File: src/rtl/elevator_pkg.sv
// Shared encodings for the elevator request dispatcher.
// Engine command codes, dispatcher FSM states and default floor count.
package elevator_pkg;

    localparam int DEFAULT_FLOORS = 3;

    localparam logic [1:0] ENG_STOP = 2'b00;
    localparam logic [1:0] ENG_UP   = 2'b01;
    localparam logic [1:0] ENG_DOWN = 2'b10;

    typedef enum logic [1:0] {
        IDLE    = 2'd0,
        PRESENT = 2'd1,
        DRAIN   = 2'd2
    } state_e;

endpackage

File: src/rtl/floor_tracker.sv
// Tracks the car position from engine commands and the slow My_Clock base.
// Ports: clk_i, rst_i (sync, high), my_clock_i, engine_i[1:0] -> cur_floor_o (one-hot).
module floor_tracker
    import elevator_pkg::*;
#(
    parameter int FLOORS       = DEFAULT_FLOORS,
    parameter int TRAVEL_TICKS = 4
) (
    input  logic              clk_i,
    input  logic              rst_i,
    input  logic              my_clock_i,
    input  logic [1:0]        engine_i,
    output logic [FLOORS-1:0] cur_floor_o
);

    localparam int CW = (TRAVEL_TICKS > 1) ? $clog2(TRAVEL_TICKS) : 1;
    localparam logic [CW-1:0] LAST = CW'(TRAVEL_TICKS - 1);

    logic              mc_q;
    logic [1:0]        eng_q;
    logic [CW-1:0]     cnt_q, cnt_d;
    logic [FLOORS-1:0] floor_q, floor_d;
    logic              mc_rise, moving, was_moving, flip;

    always_comb begin
        mc_rise    = my_clock_i & ~mc_q;
        moving     = (engine_i == ENG_UP) || (engine_i == ENG_DOWN);
        was_moving = (eng_q == ENG_UP) || (eng_q == ENG_DOWN);
        // Only an up<->down reversal restarts travel; leaving stop starts at 0 anyway.
        flip       = moving && was_moving && (engine_i != eng_q);
        cnt_d      = cnt_q;
        floor_d    = floor_q;
        if (!moving || flip) begin
            cnt_d = '0;
        end else if (mc_rise) begin
            if (cnt_q == LAST) begin
                cnt_d = '0;
                if (engine_i == ENG_UP) begin
                    if (!floor_q[FLOORS-1]) floor_d = floor_q << 1;
                end else begin
                    if (!floor_q[0]) floor_d = floor_q >> 1;
                end
            end else begin
                cnt_d = cnt_q + 1'b1;
            end
        end
    end

    always_ff @(posedge clk_i) begin
        if (rst_i) begin
            mc_q    <= 1'b0;
            eng_q   <= ENG_STOP;
            cnt_q   <= '0;
            floor_q <= FLOORS'(1);
        end else begin
            mc_q    <= my_clock_i;
            eng_q   <= engine_i;
            cnt_q   <= cnt_d;
            floor_q <= floor_d;
        end
    end

    assign cur_floor_o = floor_q;

endmodule

File: src/rtl/request_dispatcher.sv
// Latches car/hall presses and presents one request at a time to movement.
// Ports: CLK, RST (sync, high), My_Clock, car_btn, hall_btn, engine, doors ->
//   interior_panel, exterior_panel, car_pending, hall_pending, cur_floor, busy.
// Option: REQ_CANCEL_EN enables passenger cancel of a pending, unpresented car request.
module request_dispatcher
    import elevator_pkg::*;
#(
    parameter int FLOORS       = DEFAULT_FLOORS,
    parameter int TRAVEL_TICKS = 4
) (
    input  logic              CLK,
    input  logic              RST,
    input  logic              My_Clock,
    input  logic [FLOORS-1:0] car_btn,
    input  logic [FLOORS-1:0] hall_btn,
    input  logic [1:0]        engine,
    input  logic [FLOORS-1:0] doors,
    output logic [FLOORS-1:0] interior_panel,
    output logic [FLOORS-1:0] exterior_panel,
    output logic [FLOORS-1:0] car_pending,
    output logic [FLOORS-1:0] hall_pending,
    output logic [FLOORS-1:0] cur_floor,
    output logic              busy
);

    logic [FLOORS-1:0] car_s1_q, car_s2_q, hall_s1_q, hall_s2_q;
    logic [FLOORS-1:0] car_pend_q, car_pend_d, hall_pend_q, hall_pend_d;
    logic [FLOORS-1:0] tgt_q, tgt_d;
    logic              tgt_car_q, tgt_car_d;
    state_e            state_q, state_d;

    logic [FLOORS-1:0] car_edge, hall_edge, clear, car_cancel, sel;
    int                cur_idx;

    floor_tracker #(
        .FLOORS      (FLOORS),
        .TRAVEL_TICKS(TRAVEL_TICKS)
    ) u_tracker (
        .clk_i      (CLK),
        .rst_i      (RST),
        .my_clock_i (My_Clock),
        .engine_i   (engine),
        .cur_floor_o(cur_floor)
    );

    // Nearest requested floor; ascending scan with strict compare favours lower index.
    function automatic logic [FLOORS-1:0] nearest(
        input logic [FLOORS-1:0] req,
        input int                cur
    );
        logic [FLOORS-1:0] pick;
        int                best, d;
        pick = '0;
        best = FLOORS;
        for (int i = 0; i < FLOORS; i++) begin
            d = (i > cur) ? (i - cur) : (cur - i);
            if (req[i] && d < best) begin
                best    = d;
                pick    = '0;
                pick[i] = 1'b1;
            end
        end
        return pick;
    endfunction

    always_comb begin
        cur_idx = 0;
        for (int i = 0; i < FLOORS; i++) begin
            if (cur_floor[i]) cur_idx = i;
        end
    end

    always_comb begin
        car_edge  = car_s1_q & ~car_s2_q;
        hall_edge = hall_s1_q & ~hall_s2_q;
        clear     = doors & cur_floor;
`ifdef REQ_CANCEL_EN
        car_cancel = car_edge & car_pend_q &
                     ~((state_q == PRESENT && tgt_car_q) ? tgt_q : '0);
`else
        car_cancel = '0;
`endif
        // Clear is applied last so it beats a same-cycle edge.
        car_pend_d  = (car_pend_q | car_edge) & ~car_cancel & ~clear;
        hall_pend_d = (hall_pend_q | hall_edge) & ~clear;
    end

    always_comb begin
        state_d   = state_q;
        tgt_d     = tgt_q;
        tgt_car_d = tgt_car_q;
        sel       = tgt_car_q ? car_pend_d : hall_pend_d;
        unique case (state_q)
            IDLE: begin
                if (|car_pend_q) begin
                    tgt_d     = nearest(car_pend_q, cur_idx);
                    tgt_car_d = 1'b1;
                    state_d   = PRESENT;
                end else if (|hall_pend_q) begin
                    tgt_d     = nearest(hall_pend_q, cur_idx);
                    tgt_car_d = 1'b0;
                    state_d   = PRESENT;
                end
            end
            PRESENT: begin
                // Looking at next-state pending lets an instant clear end PRESENT in 1 cycle.
                if (!(|(sel & tgt_q))) state_d = DRAIN;
            end
            DRAIN:   state_d = IDLE;
            default: state_d = IDLE;
        endcase
    end

    always_ff @(posedge CLK) begin
        if (RST) begin
            car_s1_q    <= '0;
            car_s2_q    <= '0;
            hall_s1_q   <= '0;
            hall_s2_q   <= '0;
            car_pend_q  <= '0;
            hall_pend_q <= '0;
            tgt_q       <= '0;
            tgt_car_q   <= 1'b0;
            state_q     <= IDLE;
        end else begin
            car_s1_q    <= car_btn;
            car_s2_q    <= car_s1_q;
            hall_s1_q   <= hall_btn;
            hall_s2_q   <= hall_s1_q;
            car_pend_q  <= car_pend_d;
            hall_pend_q <= hall_pend_d;
            tgt_q       <= tgt_d;
            tgt_car_q   <= tgt_car_d;
            state_q     <= state_d;
        end
    end

    assign interior_panel = (state_q == PRESENT && tgt_car_q)  ? tgt_q : '0;
    assign exterior_panel = (state_q == PRESENT && !tgt_car_q) ? tgt_q : '0;
    assign car_pending    = car_pend_q;
    assign hall_pending   = hall_pend_q;
    assign busy           = (state_q != IDLE);

endmodule

File: config.mk
export PLATFORM = asap7
export DESIGN_NAME = request_dispatcher
export DESIGN_NICKNAME = d
export VERILOG_FILES = /design/src/rtl/elevator_pkg.sv /design/src/rtl/floor_tracker.sv /design/src/rtl/request_dispatcher.sv
export SDC_FILE = /design/constraint.sdc
export NUM_CORES = 1
export LEC_CHECK = 0
export BUFFER_PORTS_ARGS = -buffer_cell BUFx2_ASAP7_75t_R
export CORE_MARGIN = 1.5
export CORE_UTILIZATION = 45
export CORNER = WC
export DETAILED_ROUTE_END_ITERATION = 10
export PLACE_DENSITY = 0.7
export SKIP_LAST_GASP = 1
export SYNTH_ARGS = -nofsm -noshare
export SYNTH_HDL_FRONTEND = slang
export SYNTH_HIERARCHICAL = 1
export SYNTH_MINIMUM_KEEP_SIZE = 0
export SYNTH_SLANG_ARGS = --single-unit
File: constraint.sdc
# times in ps, capacitances in fF
create_clock -name CLK -period 330 [get_ports CLK]
set_input_delay 0 -clock CLK [delete_from_list [all_inputs] [get_ports CLK]]
set_output_delay 0 -clock CLK [all_outputs]
set_load 1 [all_outputs]
* Word-level counts from Yosys, hierarchy flattened
Cells that the tools add are included.
** Storage, ports and cells
- Memories :: 0
- Output and inout port bits :: 16
- Logic and storage cells :: 121
- Bits of input ports :: 14
- ROM bits :: 0
- Bits in registers :: 32
- RAM bits :: 0
- Bits in latches :: 0
** Operators by class
- Order comparisons :: 8
- Equality and inequality tests :: 11
- Bitwise logic cells :: 14
- $mul :: 0
- Shift-type cells :: 0
- Multiplexer cells :: 40
- Add/sub/neg operators :: 6
- Reductions and logical operators :: 27
- Divide/modulo/power cells :: 0
** Operators by type and width (number)
- two-way mux 32 bit :: 17
- less-than comparator 32 bit :: 4
- two-way mux 3 bit :: 12
- greater-than comparator 1 x 32 -> 1 bit, first input constant :: 1
- greater-than comparator 2 x 32 -> 1 bit, first input constant :: 1
- greater-than comparator 3 x 32 -> 1 bit, first input constant :: 1
- less-than comparator 32 x 3 -> 1 bit, second input constant :: 1
- subtractor 1 x 32 -> 32 bit, first input constant :: 1
- subtractor 2 x 32 -> 32 bit, first input constant :: 1
- subtractor 3 x 32 -> 32 bit, first input constant :: 1
- subtractor 32 x 2 -> 32 bit, second input constant :: 1
- subtractor 32 x 3 -> 32 bit, second input constant :: 1
- bitwise AND 3 bit :: 6
- logical AND 1 bit :: 10
- two-way mux 2 bit :: 5
- inverter 3 bit :: 3
- OR reduction 3 bit :: 3
- AND reduction 4 bit :: 2
- equality test 2 x 1 -> 1 bit, second input constant :: 3
- equality test 2 bit, second input constant :: 3
- inequality test 2 bit, second input constant :: 3
- bitwise OR 3 bit :: 2
- two-way mux 1 bit :: 5
- AND reduction 5 bit :: 1
- other kinds (12) :: 18

* Logic depth before layout (Yosys ltp)
Gate-level depths: netlist of run 1.
- Word-level depth :: 21
- Depth in mapped cells :: 7
- Mapped depth without buffers :: 5

* Hierarchy
The synthesis of run 1 kept the hierarchy.
** Modules (own cells, without submodules)
- request_dispatcher :: area each 16.053 um2, cells an instance 122, sequential area each 6.998 um2, instances 1
- floor_tracker :: area each 5.774 um2, cells an instance 46, sequential area each 2.333 um2, instances 1

* Worst setup path before layout of run 1
OpenSTA, ideal clock, no wires.
- Path type :: reg-to-reg
- From :: reg u_tracker.floor_q[2] (netlist: u_tracker/cur_floor_o[2])
- To :: reg state_q[1]
- Stages on the path, launching flop included :: 7
- Data arrival time :: 329.0 ps
- Data required time :: 300.0 ps
- Slack :: -28.9 ps
- Period minus slack after synthesis :: 358.9 ps
- Setup time :: 30.0 ps
- Buffers on the path :: 1
- Cell sequence :: DFFHQNx1 INVx1 BUFx6f AND2x2 OA33x2 OA22x2 AND5x1
** On the way
- Cells in the longest elaborated chain, start to end :: 8
- Elaborated cells on any way between the ends :: 9
- Classes of those cells :: eq/ne (1); mux (1); bitwise (5); reduce/logical (2)
** RTL lines
- start, declared :: line floor_tracker.sv:22 : logic [FLOORS-1:0] floor_q, floor_d;
- start signal, assigned :: line floor_tracker.sv:59 : floor_q <= floor_d;
- bitwise AND 3 bit (*) :: line request_dispatcher.sv:76 : clear = doors & cur_floor;
- inverter 3 bit (*) :: line request_dispatcher.sv:84, request_dispatcher.sv:85
- bitwise AND 3 bit (on tied branches) :: line request_dispatcher.sv:85, request_dispatcher.sv:84
- two-way mux 3 bit (*) :: line request_dispatcher.sv:92 : sel = tgt_car_q ? car_pend_d : hall_pend_d;
- bitwise AND 3 bit (*) :: line request_dispatcher.sv:107 : if (!(|(sel & tgt_q))) state_d = DRAIN;
- OR reduction 3 bit (*) :: line request_dispatcher.sv:107
- inequality test 2 bit (no line) (*)
- AND reduction 2 bit (no line) (*)
- end signal, assigned :: line request_dispatcher.sv:134 : state_q <= state_d;
- end, declared :: line request_dispatcher.sv:30 : state_e state_q, state_d;
Mark *: on every way between the ends. The rest lies on a longest branch, timed or not.
A chain may end at the register's enable or synchronous reset.

* Worst setup path after layout of run 1
- From :: reg state_q[1]
- To :: out exterior_panel[0]
** On the way
- Cells in the longest elaborated chain, start to end :: 3
** RTL lines
- equality test 2 x 1 -> 1 bit :: line request_dispatcher.sv:139 : assign exterior_panel = (state_q == PRESENT && !tgt_car_q) ? tgt_q : '0;
- logical AND 1 bit :: line request_dispatcher.sv:139
- two-way mux 3 bit :: line request_dispatcher.sv:139
- end, declared :: line request_dispatcher.sv:19 : output logic [FLOORS-1:0] exterior_panel,
Every way passes these cells.

==> results of run 1 <==
## worst min path at each step
| stage | from | end | slack [ps] | cells after the start |
|---|---|---|---|---|
| global route | doors[1] | car_pending[1] | 8 | 5 |
| floorplan | RST | u_tracker/cur_floor_o[1] | -7 | 1 |
| detailed placement | hall_btn[0] | hall_s1_q[0] | 36 | 2 |
| global placement | hall_btn[0] | hall_s1_q[0] | 35 | 2 |
| finish | doors[1] | car_pending[1] | 14 | 5 |
| CTS | doors[1] | car_pending[1] | 11 | 5 |
## report_power, final
part           total (mW)  internal (mW)  switching [mW]
Clock              0.0518         0.0216          0.0302
Sequential          0.104         0.0992         0.00511
Combinational      0.0600         0.0325          0.0273
Total               0.216          0.153          0.0626
## final cells by class
class / count / area (um^2)
Fill cell: 269 / 16.8
Multi-Input combinational cell: 104 / 10.6
Sequential cell: 32 / 9.33
Timing Repair Buffer: 88 / 6.49
Tap cell: 50 / 1.46
Inverter: 26 / 1.25
Clock buffer: 7 / 0.598
Clock inverter: 1 / 0.0729
## metal layers
metal  vias up  wire [um]
M7           -          0
M6           0          0
M3          83        225
M4          24         32
M2         901        162
M1         738          -
M5           0         21
## stage by stage
stage / worst slack [ps] / utilization, % / instances / hold slack (ps)
2_1_floorplan: -5.48 / - / 168 / -7.00
3_3_place_gp: 21.0 / 56.2 / 261 / 35.4
3_5_place_dp: 15.7 / 56.2 / 261 / 35.6
4_1_cts: 3.33 / 63.4 / 306 / 11.5
5_1_grt: -3.35 / 63.9 / 308 / 7.94
6_report: 9.43 / 63.9 / 308 / 13.6
## worst max-delay path: cells and delay by family, from the launching register on
family	cells	cell delay, ps
buffers and inverters	3	72
DFF	1	89
and+or+nand+nor	2	84
## kinds of logic after synthesis
group | Yosys count | share of synthesized area [%]
AOI/OAI and AO/OA | 44 | 22.1
xor gates and xnor gates | 1 | 0.735
buffers and inverters | 32 | 8.95
DFF | 32 | 42.8
and+or+nand+nor | 59 | 25.5
## cells in the mapped netlist
cell type / n / area [um^2]
OAI21x1: 2 / 0.233
AND2x2: 14 / 1.22
AND4x2: 1 / 0.117
AO21x1: 16 / 1.40
OA22x2: 2 / 0.292
BUFx6f: 4 / 0.583
OR4x1: 2 / 0.204
AND5x1: 1 / 0.117
XNOR2x2: 1 / 0.160
OA33x2: 1 / 0.146
OA21x2: 10 / 1.02
AOI211x1: 2 / 0.350
AO32x1: 2 / 0.233
AOI221x1: 1 / 0.204
OR3x1: 5 / 0.437
INVx3: 1 / 0.0729
DFFHQNx1: 32 / 9.33
OA211x2: 5 / 0.583
BUFx2: 2 / 0.146
OR2x2: 1 / 0.0875
INVx2: 4 / 0.233
INVx1: 21 / 0.919
AOI21x1: 2 / 0.233
AO22x1: 1 / 0.131
NOR2x1: 17 / 1.49
NOR3x1: 4 / 0.642
AND4x1: 1 / 0.102
AND3x1: 6 / 0.525
NAND2x1: 7 / 0.612
## state kept, by name (all words and copies together), names as in the netlist, 3 cells and up
| register | flops |
|---|---|
| car_s1_q | 3 |
| tgt_q | 3 |
| u_tracker/cur_floor_o | 3 |
| car_s2_q | 3 |
| hall_s1_q | 3 |
| hall_s2_q | 3 |
| hall_pending | 3 |
| car_pending | 3 |
## timing repair
action,in CTS,in global routing
setup buffers,1,2
endpoints found under the hold margin,21,0
hold buffers,36,0
resized for setup,1,5
setup endpoints to repair,6,7
pin swaps,1,4
==> metrics.cfg, run 1 <==
[clock_network]
cts_tree=built
ctsHtreeMaxLevel=2
cts.root.buffer_cell=BUFx2
cts_sinks=32
cts_made_buffers=5
clkLatencyLatePin_ps=75
clk_pin_slew_ps=47
cts_buffer_depth=2

[yosys]
synth_seq_area_share_pct=42.8
postSynthCellCount=168
postSynthAreaPerCell_um2=0.130
ys_types=29
syn-cell-area_um2=21.8
synth_nets=182
ys_seq_elements=32
yosys_warnings=33

[timing]
fin_tns_setup_ps=0
setup_violations=0
slew_headroom_pct=67.1
fmax_ghz=3.12
grt_setup_unrepaired=true
finClkSkew_ps=8.12
tightest_slew_ps=105
hold_viol=0
post-route-period-util_pct=97.1
layout_min_cycle_time_ps=321
final_max_slew_viol_count=0

[detailed_routing]
num_vias=1746
first_pass_iters=4
routedWlPerCell_um=1.44
ant_nets=0
viasPerCell=5.67
drc_errors=0
wl_um=442
dr.first_iter.drc_count=21

[global_route]
grt_pass1_wl_um=737
grt_use_m3_pct=12.4
groute.layer.m4.usage_pct=2.29
grt_overflow=0
grt_pass1_vias=1808
grtUsagem2_pct=10.8
busiest_layer=M3
grt_max_degree=12
track_usage_pct=5.76

[power]
power_uw=216
p_leak_nw=374
ir_drop_uv=2010
p_per_area_mw_per_mm2=7250

[setup_path]
endpoint=exterior_panel[0]
cp_data_arrival_time_ps=321
worstSetupEndpointType=primary output
crit_path_max_fanout=3
critPathKind=reg2out
critPathLaunchType=flip-flop
crit_path_start=state_q[1]
reg2reg_depth=5
r2r_start=u_tracker/cur_floor_o[2]
timing.critical_path.mode_cell=BUFx3
required_ps=330
path_cells=BUFx3 -> INVx2 -> OR3x1 -> NOR2x1 -> BUFx3
rrSetupSlack_ps=11
cp_slowest_cell=DFFHQNx1
slowest_delay_ps=89
timing.rr.end=state_q[1]

[floorplanning]
coreArea_um2=46.7
start_util_pct=46.8
core.rowCount=25
dieArea_um2=99.3
ios=30
dieWidth_um=9.96
die_height_um=9.96

[placement]
placed_cell_area_um2=26.2
io_buffer_count=29
place.gp.congestion=0.500
post-dp-hpwl_um=336

[final_layout]
final_common_cell=BUFx2
n_antenna_cell=0
fin_area_um2=29.8
area_delta_synth_final_pct=36.6
nNetsFinal=271
final_cell_mix=BUFx2 (88), DFFHQNx1 (32), INVx1 (19)
drive_above_1_share_pct=53.9

[run_status]
status=complete, no violations

[flow_run]
drv_cap=0

[min_path]
hold_path.class=in2reg

Power figures use the tool's default switching activity.
==> inputs of run 2 (changes only) <==
--- a/config.mk
+++ b/config.mk
@@ -14,6 +14,4 @@
 export SKIP_LAST_GASP = 1
 export SYNTH_ARGS = -nofsm -noshare
 export SYNTH_HDL_FRONTEND = slang
-export SYNTH_HIERARCHICAL = 1
-export SYNTH_MINIMUM_KEEP_SIZE = 0
 export SYNTH_SLANG_ARGS = --single-unit
==> metrics.cfg, run 2 <==
[floorplanning]
start_util_pct=48.0  ; +1.2 points
ios=30  ; unchanged
coreArea_um2=44.1  ; -5.5%
dieWidth_um=9.86  ; -1.1%
die_height_um=9.86  ; -1.1%
core.rowCount=24  ; -4.0%
dieArea_um2=97.2  ; -2.1%

[yosys]
synth_seq_area_share_pct=44.1  ; +1.3 points
ys_top_cells_by_area=DFFHQNx1 (44%), NOR2x1 (7.9%), AO21x1 (5.8%)
synth_area_leader_cell=DFFHQNx1
synth_nets=177  ; -2.7%
ys_seq_elements=32  ; unchanged
synth_ff_type=DFFHQNx1
synthTopCellsByCount=DFFHQNx1 (32), INVx1 (21), NOR2x1 (19)
syn-cell-area_um2=21.2  ; -3.0%
yosysTopAreaCellShare_pct=44.1  ; +1.3 points
postSynthAreaPerCell_um2=0.130  ; about the same
yosys_warnings=1  ; -97%
ys_types=33  ; +14%
yosysMostFrequentCell=DFFHQNx1
synth-async-reset-ratio_pct=0  ; unchanged
postSynthCellCount=163  ; -3.0%

[global_route]
track_usage_pct=5.42  ; -0.34 points
grt_overflow=0  ; unchanged
grt_pass1_wl_um=689  ; -6.5%
grt_pass1_vias=1587  ; -12%
grt_max_degree=16  ; +4

[clock_network]
cts_made_buffers=5  ; unchanged
clk_pin_slew_ps=49  ; +2 ps
cts_sinks=32  ; unchanged
cts.root.buffer_cell=BUFx2
ctsHtreeMaxLevel=2  ; unchanged
cts_buffer_depth=2  ; unchanged
clkLatencyLatePin_ps=75  ; about the same
cts_tree=built

[final_layout]
n_antenna_cell=0  ; unchanged
drive_above_1_share_pct=53.9  ; about the same
fillCellCount=260  ; -3.3%
final_cell_mix=BUFx2 (83), DFFHQNx1 (32), INVx1 (21)
nNetsFinal=259  ; -4.4%
fin_area_um2=29.1  ; -2.5%
final_common_cell=BUFx2
area_delta_synth_final_pct=37.3

[setup_path]
crit_path_max_fanout=4  ; +1
cp_slowest_cell=DFFHQNx1
critPathLaunchType=flip-flop
cp_data_arrival_time_ps=378  ; +58 ps
worstSetupEndpointType=flip-flop
crit_path_start=u_tracker.mc_q
slowest_delay_ps=96  ; +7 ps
required_ps=380  ; +50 ps
path_cells=NAND2x2 -> OR3x1 -> OR5x1 -> AO21x1 -> AOI21x1
r2r_start=u_tracker.mc_q
critPathKind=reg2reg

[detailed_routing]
ant_nets=0  ; unchanged
drc_errors=0  ; unchanged
wl_um=422  ; -4.5%
first_pass_iters=2  ; -2
routedWlPerCell_um=1.44  ; +0.36%
dr.first_iter.drc_count=27  ; +29%
viasPerCell=5.74  ; +1.3%
num_vias=1682  ; -3.7%

[power]
p_leak_nw=370  ; -1.0%
ir_drop_uv=2680  ; +33%
p_per_area_mw_per_mm2=8120  ; +12%

[timing]
setup_violations=0  ; unchanged
layout_min_cycle_time_ps=328  ; +7.25 ps
slew_headroom_pct=53.4  ; -14 points
finClkSkew_ps=7.62  ; -0.502 ps
grt_setup_unrepaired=true
hold_viol=0  ; unchanged
fmax_ghz=3.05  ; -2.2%
tightest_slew_ps=149  ; +44.1 ps
whs_ps=2.29  ; -11.3 ps
final_max_slew_viol_count=0  ; unchanged
post-route-period-util_pct=99.3  ; +2.2 points

[placement]
io_buffer_count=29  ; unchanged
post-dp-hpwl_um=325  ; -3.3%
placed_cell_area_um2=25.1  ; -4.1%
place.gp.congestion=0.497  ; -0.70%

[run_status]
status=complete, no violations

[flow_run]
drv_cap=0  ; unchanged

[min_path]
hold_path.class=in2reg
hp-start=RST

run 2: power by group:
group          switching, mW  internal (mW)  total, mW
Clock                 0.0302         0.0458     0.0760
Combinational         0.0253         0.0311     0.0566
Sequential           0.00492         0.0985      0.104
run 2: final timing paths:
kind / to / slack (ps) / cells past startpoint
setup / recovery: u_tracker.cur_floor_o[1] / 2 / 5
hold reg to reg: hall_s2_q[1] / 74 / 1
setup reg to reg: u_tracker.cur_floor_o[1] / 2 / 5
hold / removal: u_tracker.cur_floor_o[1] / 2 / 3
run 2: what timing repair did:
item                                   in CTS  in global routing
pin swaps                                   0                  2
gates resized for setup                     0                  2
hold buffers                               30                  0
setup buffers                               2                  7
setup endpoints to repair                   7                  9
endpoints found under the hold margin      19                  0
run 2: cells by family (layout without fill, tap and decap cells):
kind of cell              after synthesis  after routing  share of synthesized area [%]
AOI/OAI and AO/OA                      45             45                           23.3
xor gates and xnor gates                1              1                          0.758
buffers and inverters                  31            113                           8.54
DFF                                    32             32                           44.1
and+or+nand+nor                        54             54                           23.3
run 2: stage by stage:
| step | setup TNS, ps | instances | utilization, % | power, mW | setup slack, ps |
|---|---|---|---|---|---|
| 2_1_floorplan | 0 | 163 | - | 0.144 | 6.60 |
| 3_3_place_gp | 0 | 247 | 57.0 | 0.155 | 11.5 |
| 3_5_place_dp | 0 | 247 | 57.0 | 0.155 | 8.18 |
| 4_1_cts | 0 | 286 | 64.6 | 0.234 | 0.678 |
| 5_1_grt | -9.89 | 293 | 65.9 | 0.243 | -9.41 |
| 6_report | 0 | 293 | 65.9 | 0.236 | 2.18 |
run 2: routing by layer:
layer	track usage, %	up-vias	part of all wire, %	wire, um
M1	-	701	-	-
M2	11.1	880	40	170
M3	11.2	84	49	208
M4	2.36	17	7.8	33
M5	1.45	0	2.4	10
M6	0	0	0	0
M7	0	-	0	0
run 2: area by class of cell:
class / instances / area (um^2) / area share (%)
clock buffers: 7 / 1.01 / 3.46
inverters: 25 / 1.24 / 4.26
repair buffers: 81 / 6.01 / 20.7
multi-input cells: 100 / 10.1 / 34.7
flip-flops and latches: 32 / 9.33 / 32.1
well taps: 48 / 1.40 / 4.81
run 2: critical path: cells and delay by family, from the launching register on:
kind,cells,cell delay [ps]
flip-flops,1,96
AO/OA/AOI/OAI,2,54
AND/OR/NAND/NOR,3,152
==> inputs of run 3 (changes only) <==
--- a/config.mk
+++ b/config.mk
@@ -10,7 +10,7 @@
 export CORE_UTILIZATION = 45
 export CORNER = WC
 export DETAILED_ROUTE_END_ITERATION = 10
-export PLACE_DENSITY = 0.7
+export PLACE_DENSITY = 0.68
 export SKIP_LAST_GASP = 1
 export SYNTH_ARGS = -nofsm -noshare
 export SYNTH_HDL_FRONTEND = slang
==> constraint.sdc (replaced) <==
# times in ps, capacitances in fF
create_clock -name CLK -period 320 [get_ports CLK]
set_input_delay 0 -clock CLK [delete_from_list [all_inputs] [get_ports CLK]]
set_output_delay 0 -clock CLK [all_outputs]
set_load 1 [all_outputs]
==> metrics.cfg, run 3 (same netlist as run 2, synthesis figures left out) <==
[power]
p_leak_nw=391  ; +5.9%
ir_drop_uv=1570  ; -42%
p_per_area_mw_per_mm2=7420  ; -8.7%

[final_layout]
utilization_pct=68.6  ; +2.6 points
fin_area_um2=30.2  ; +4.0%
final_common_cell=BUFx2
final_cell_mix=BUFx2 (93), DFFHQNx1 (32), INVx1 (21)
area_delta_synth_final_pct=42.8
nNetsFinal=277  ; +6.9%
n_antenna_cell=0  ; unchanged
drive_above_1_share_pct=57.2  ; +3.3 points

[clock_network]
cts_buffer_depth=2  ; unchanged
cts_sinks=32  ; unchanged
ctsHtreeMaxLevel=2  ; unchanged
clk_pin_slew_ps=48  ; about the same
cts_tree=built
cts_made_buffers=5  ; unchanged
cts.root.buffer_cell=BUFx2
clkLatencyLatePin_ps=75  ; about the same

[timing]
finClkSkew_ps=6.38  ; -1.24 ps
hold_viol=0  ; unchanged
fmax_ghz=3.16  ; +3.7%
grt_setup_unrepaired=true
worst_slack_ps=3.88  ; +1.69 ps
slew_headroom_pct=73.3  ; +20 points
whs_ps=4.66  ; +2.37 ps
tightest_slew_ps=85.3  ; -64.0 ps
post-route-period-util_pct=98.8  ; -0.55 points
final_max_slew_viol_count=0  ; unchanged
layout_min_cycle_time_ps=316  ; -11.7 ps
setup_violations=0  ; unchanged
fin_tns_setup_ps=0  ; unchanged

[global_route]
track_usage_pct=5.70  ; +0.29 points
grt_overflow=0  ; unchanged
grt_pass1_wl_um=725  ; +5.2%
grt_pass1_vias=1677  ; +5.7%
grt_max_degree=11  ; -5

[setup_path]
critPathKind=reg2reg
critPathLaunchType=flip-flop
path_cells=BUFx6f -> BUFx2 -> AO21x1 -> AND3x1 -> OR3x1 -> OA211x2
cp_data_arrival_time_ps=394  ; +16 ps
crit_path_max_fanout=6  ; +2
cp_slowest_cell=DFFHQNx1
required_ps=398  ; +18 ps
slowest_delay_ps=89  ; -7 ps
worstSetupEndpointType=flip-flop

[placement]
placed_cell_area_um2=25.6  ; +1.8%
place.gp.congestion=0.532  ; +7.0%
io_buffer_count=29  ; unchanged
post-dp-hpwl_um=336  ; +3.6%
place_ws_ps=1.10  ; -7.09 ps

[detailed_routing]
num_vias=1724  ; +2.5%
wl_um=450  ; +6.6%
dr.first_iter.drc_count=12  ; -56%
first_pass_iters=3  ; +1
routedWlPerCell_um=1.44  ; +0.14%
ant_nets=0  ; unchanged
drc_errors=0  ; unchanged
viasPerCell=5.53  ; -3.7%

[flow_run]
drv_cap=0  ; unchanged

[floorplanning]
coreArea_um2=44.1  ; unchanged
dieArea_um2=97.2  ; unchanged
dieWidth_um=9.86  ; unchanged
ios=30  ; unchanged
die_height_um=9.86  ; unchanged
core.rowCount=24  ; unchanged
start_util_pct=48.0  ; unchanged

[run_status]
status=complete, no violations

[min_path]
hold_path.class=in2reg

==> run 3: path summary, 6_finish.rpt <==
kind | cells past startpoint | endpoint | from | slack (ps)
worst min register to register | 1 | car_s2_q[0] | car_s1_q[0] | 75
worst min-delay path | 4 | state_q[0] | RST | 5
worst max register to register | 6 | tgt_q[0] | u_tracker.cur_floor_o[2] | 4
worst max-delay path | 6 | tgt_q[0] | u_tracker.cur_floor_o[2] | 4
==> run 3: layer usage <==
layer	GRT usage, %	vias up	wire length, um
M7	0	-	0
M6	0	0	0
M5	1.75	0	19
M4	1.82	21	33
M3	12.5	89	230
M2	11.4	876	167
M1	-	738	-
==> run 3: timing repair <==
action                                  4_1_cts  5_1_grt
resized for setup                             2        5
pin swaps                                     6       15
hold buffers                                 32        0
endpoints found under the setup margin        9       11
setup buffers                                 8       11
hold endpoints to repair                     21        0
==> run 3: critical path: cells and delay by family (launching register included) <==
| kind | cells | cell delay [ps] |
|---|---|---|
| simple gates | 2 | 69 |
| compound gates | 2 | 89 |
| flops | 1 | 89 |
| buf+inv | 2 | 71 |
==> run 3: area by class of cell <==
cell class,instances,area [um^2]
Fill cell,243,13.9
Multi-Input combinational cell,100,10.1
Sequential cell,32,9.33
Timing Repair Buffer,99,7.49
Tap cell,48,1.40
Inverter,25,1.24
Clock buffer,7,0.598
Clock inverter,1,0.0729
==> run 3: stage by stage <==
| step | total power [mW] | cells |
|---|---|---|
| 6_report | 0.224 | 312 |
| 2_1_floorplan | 0.148 | 163 |
| 4_1_cts | 0.222 | 301 |
| 3_5_place_dp | 0.162 | 253 |
| 3_3_place_gp | 0.161 | 253 |
| 5_1_grt | 0.231 | 312 |
==> run 3: where the power goes <==
group	total [mW]	internal (mW)	switching (mW)
Sequential	0.107	0.102	0.00488
Clock	0.0539	0.0224	0.0316
Combinational	0.0637	0.0358	0.0277
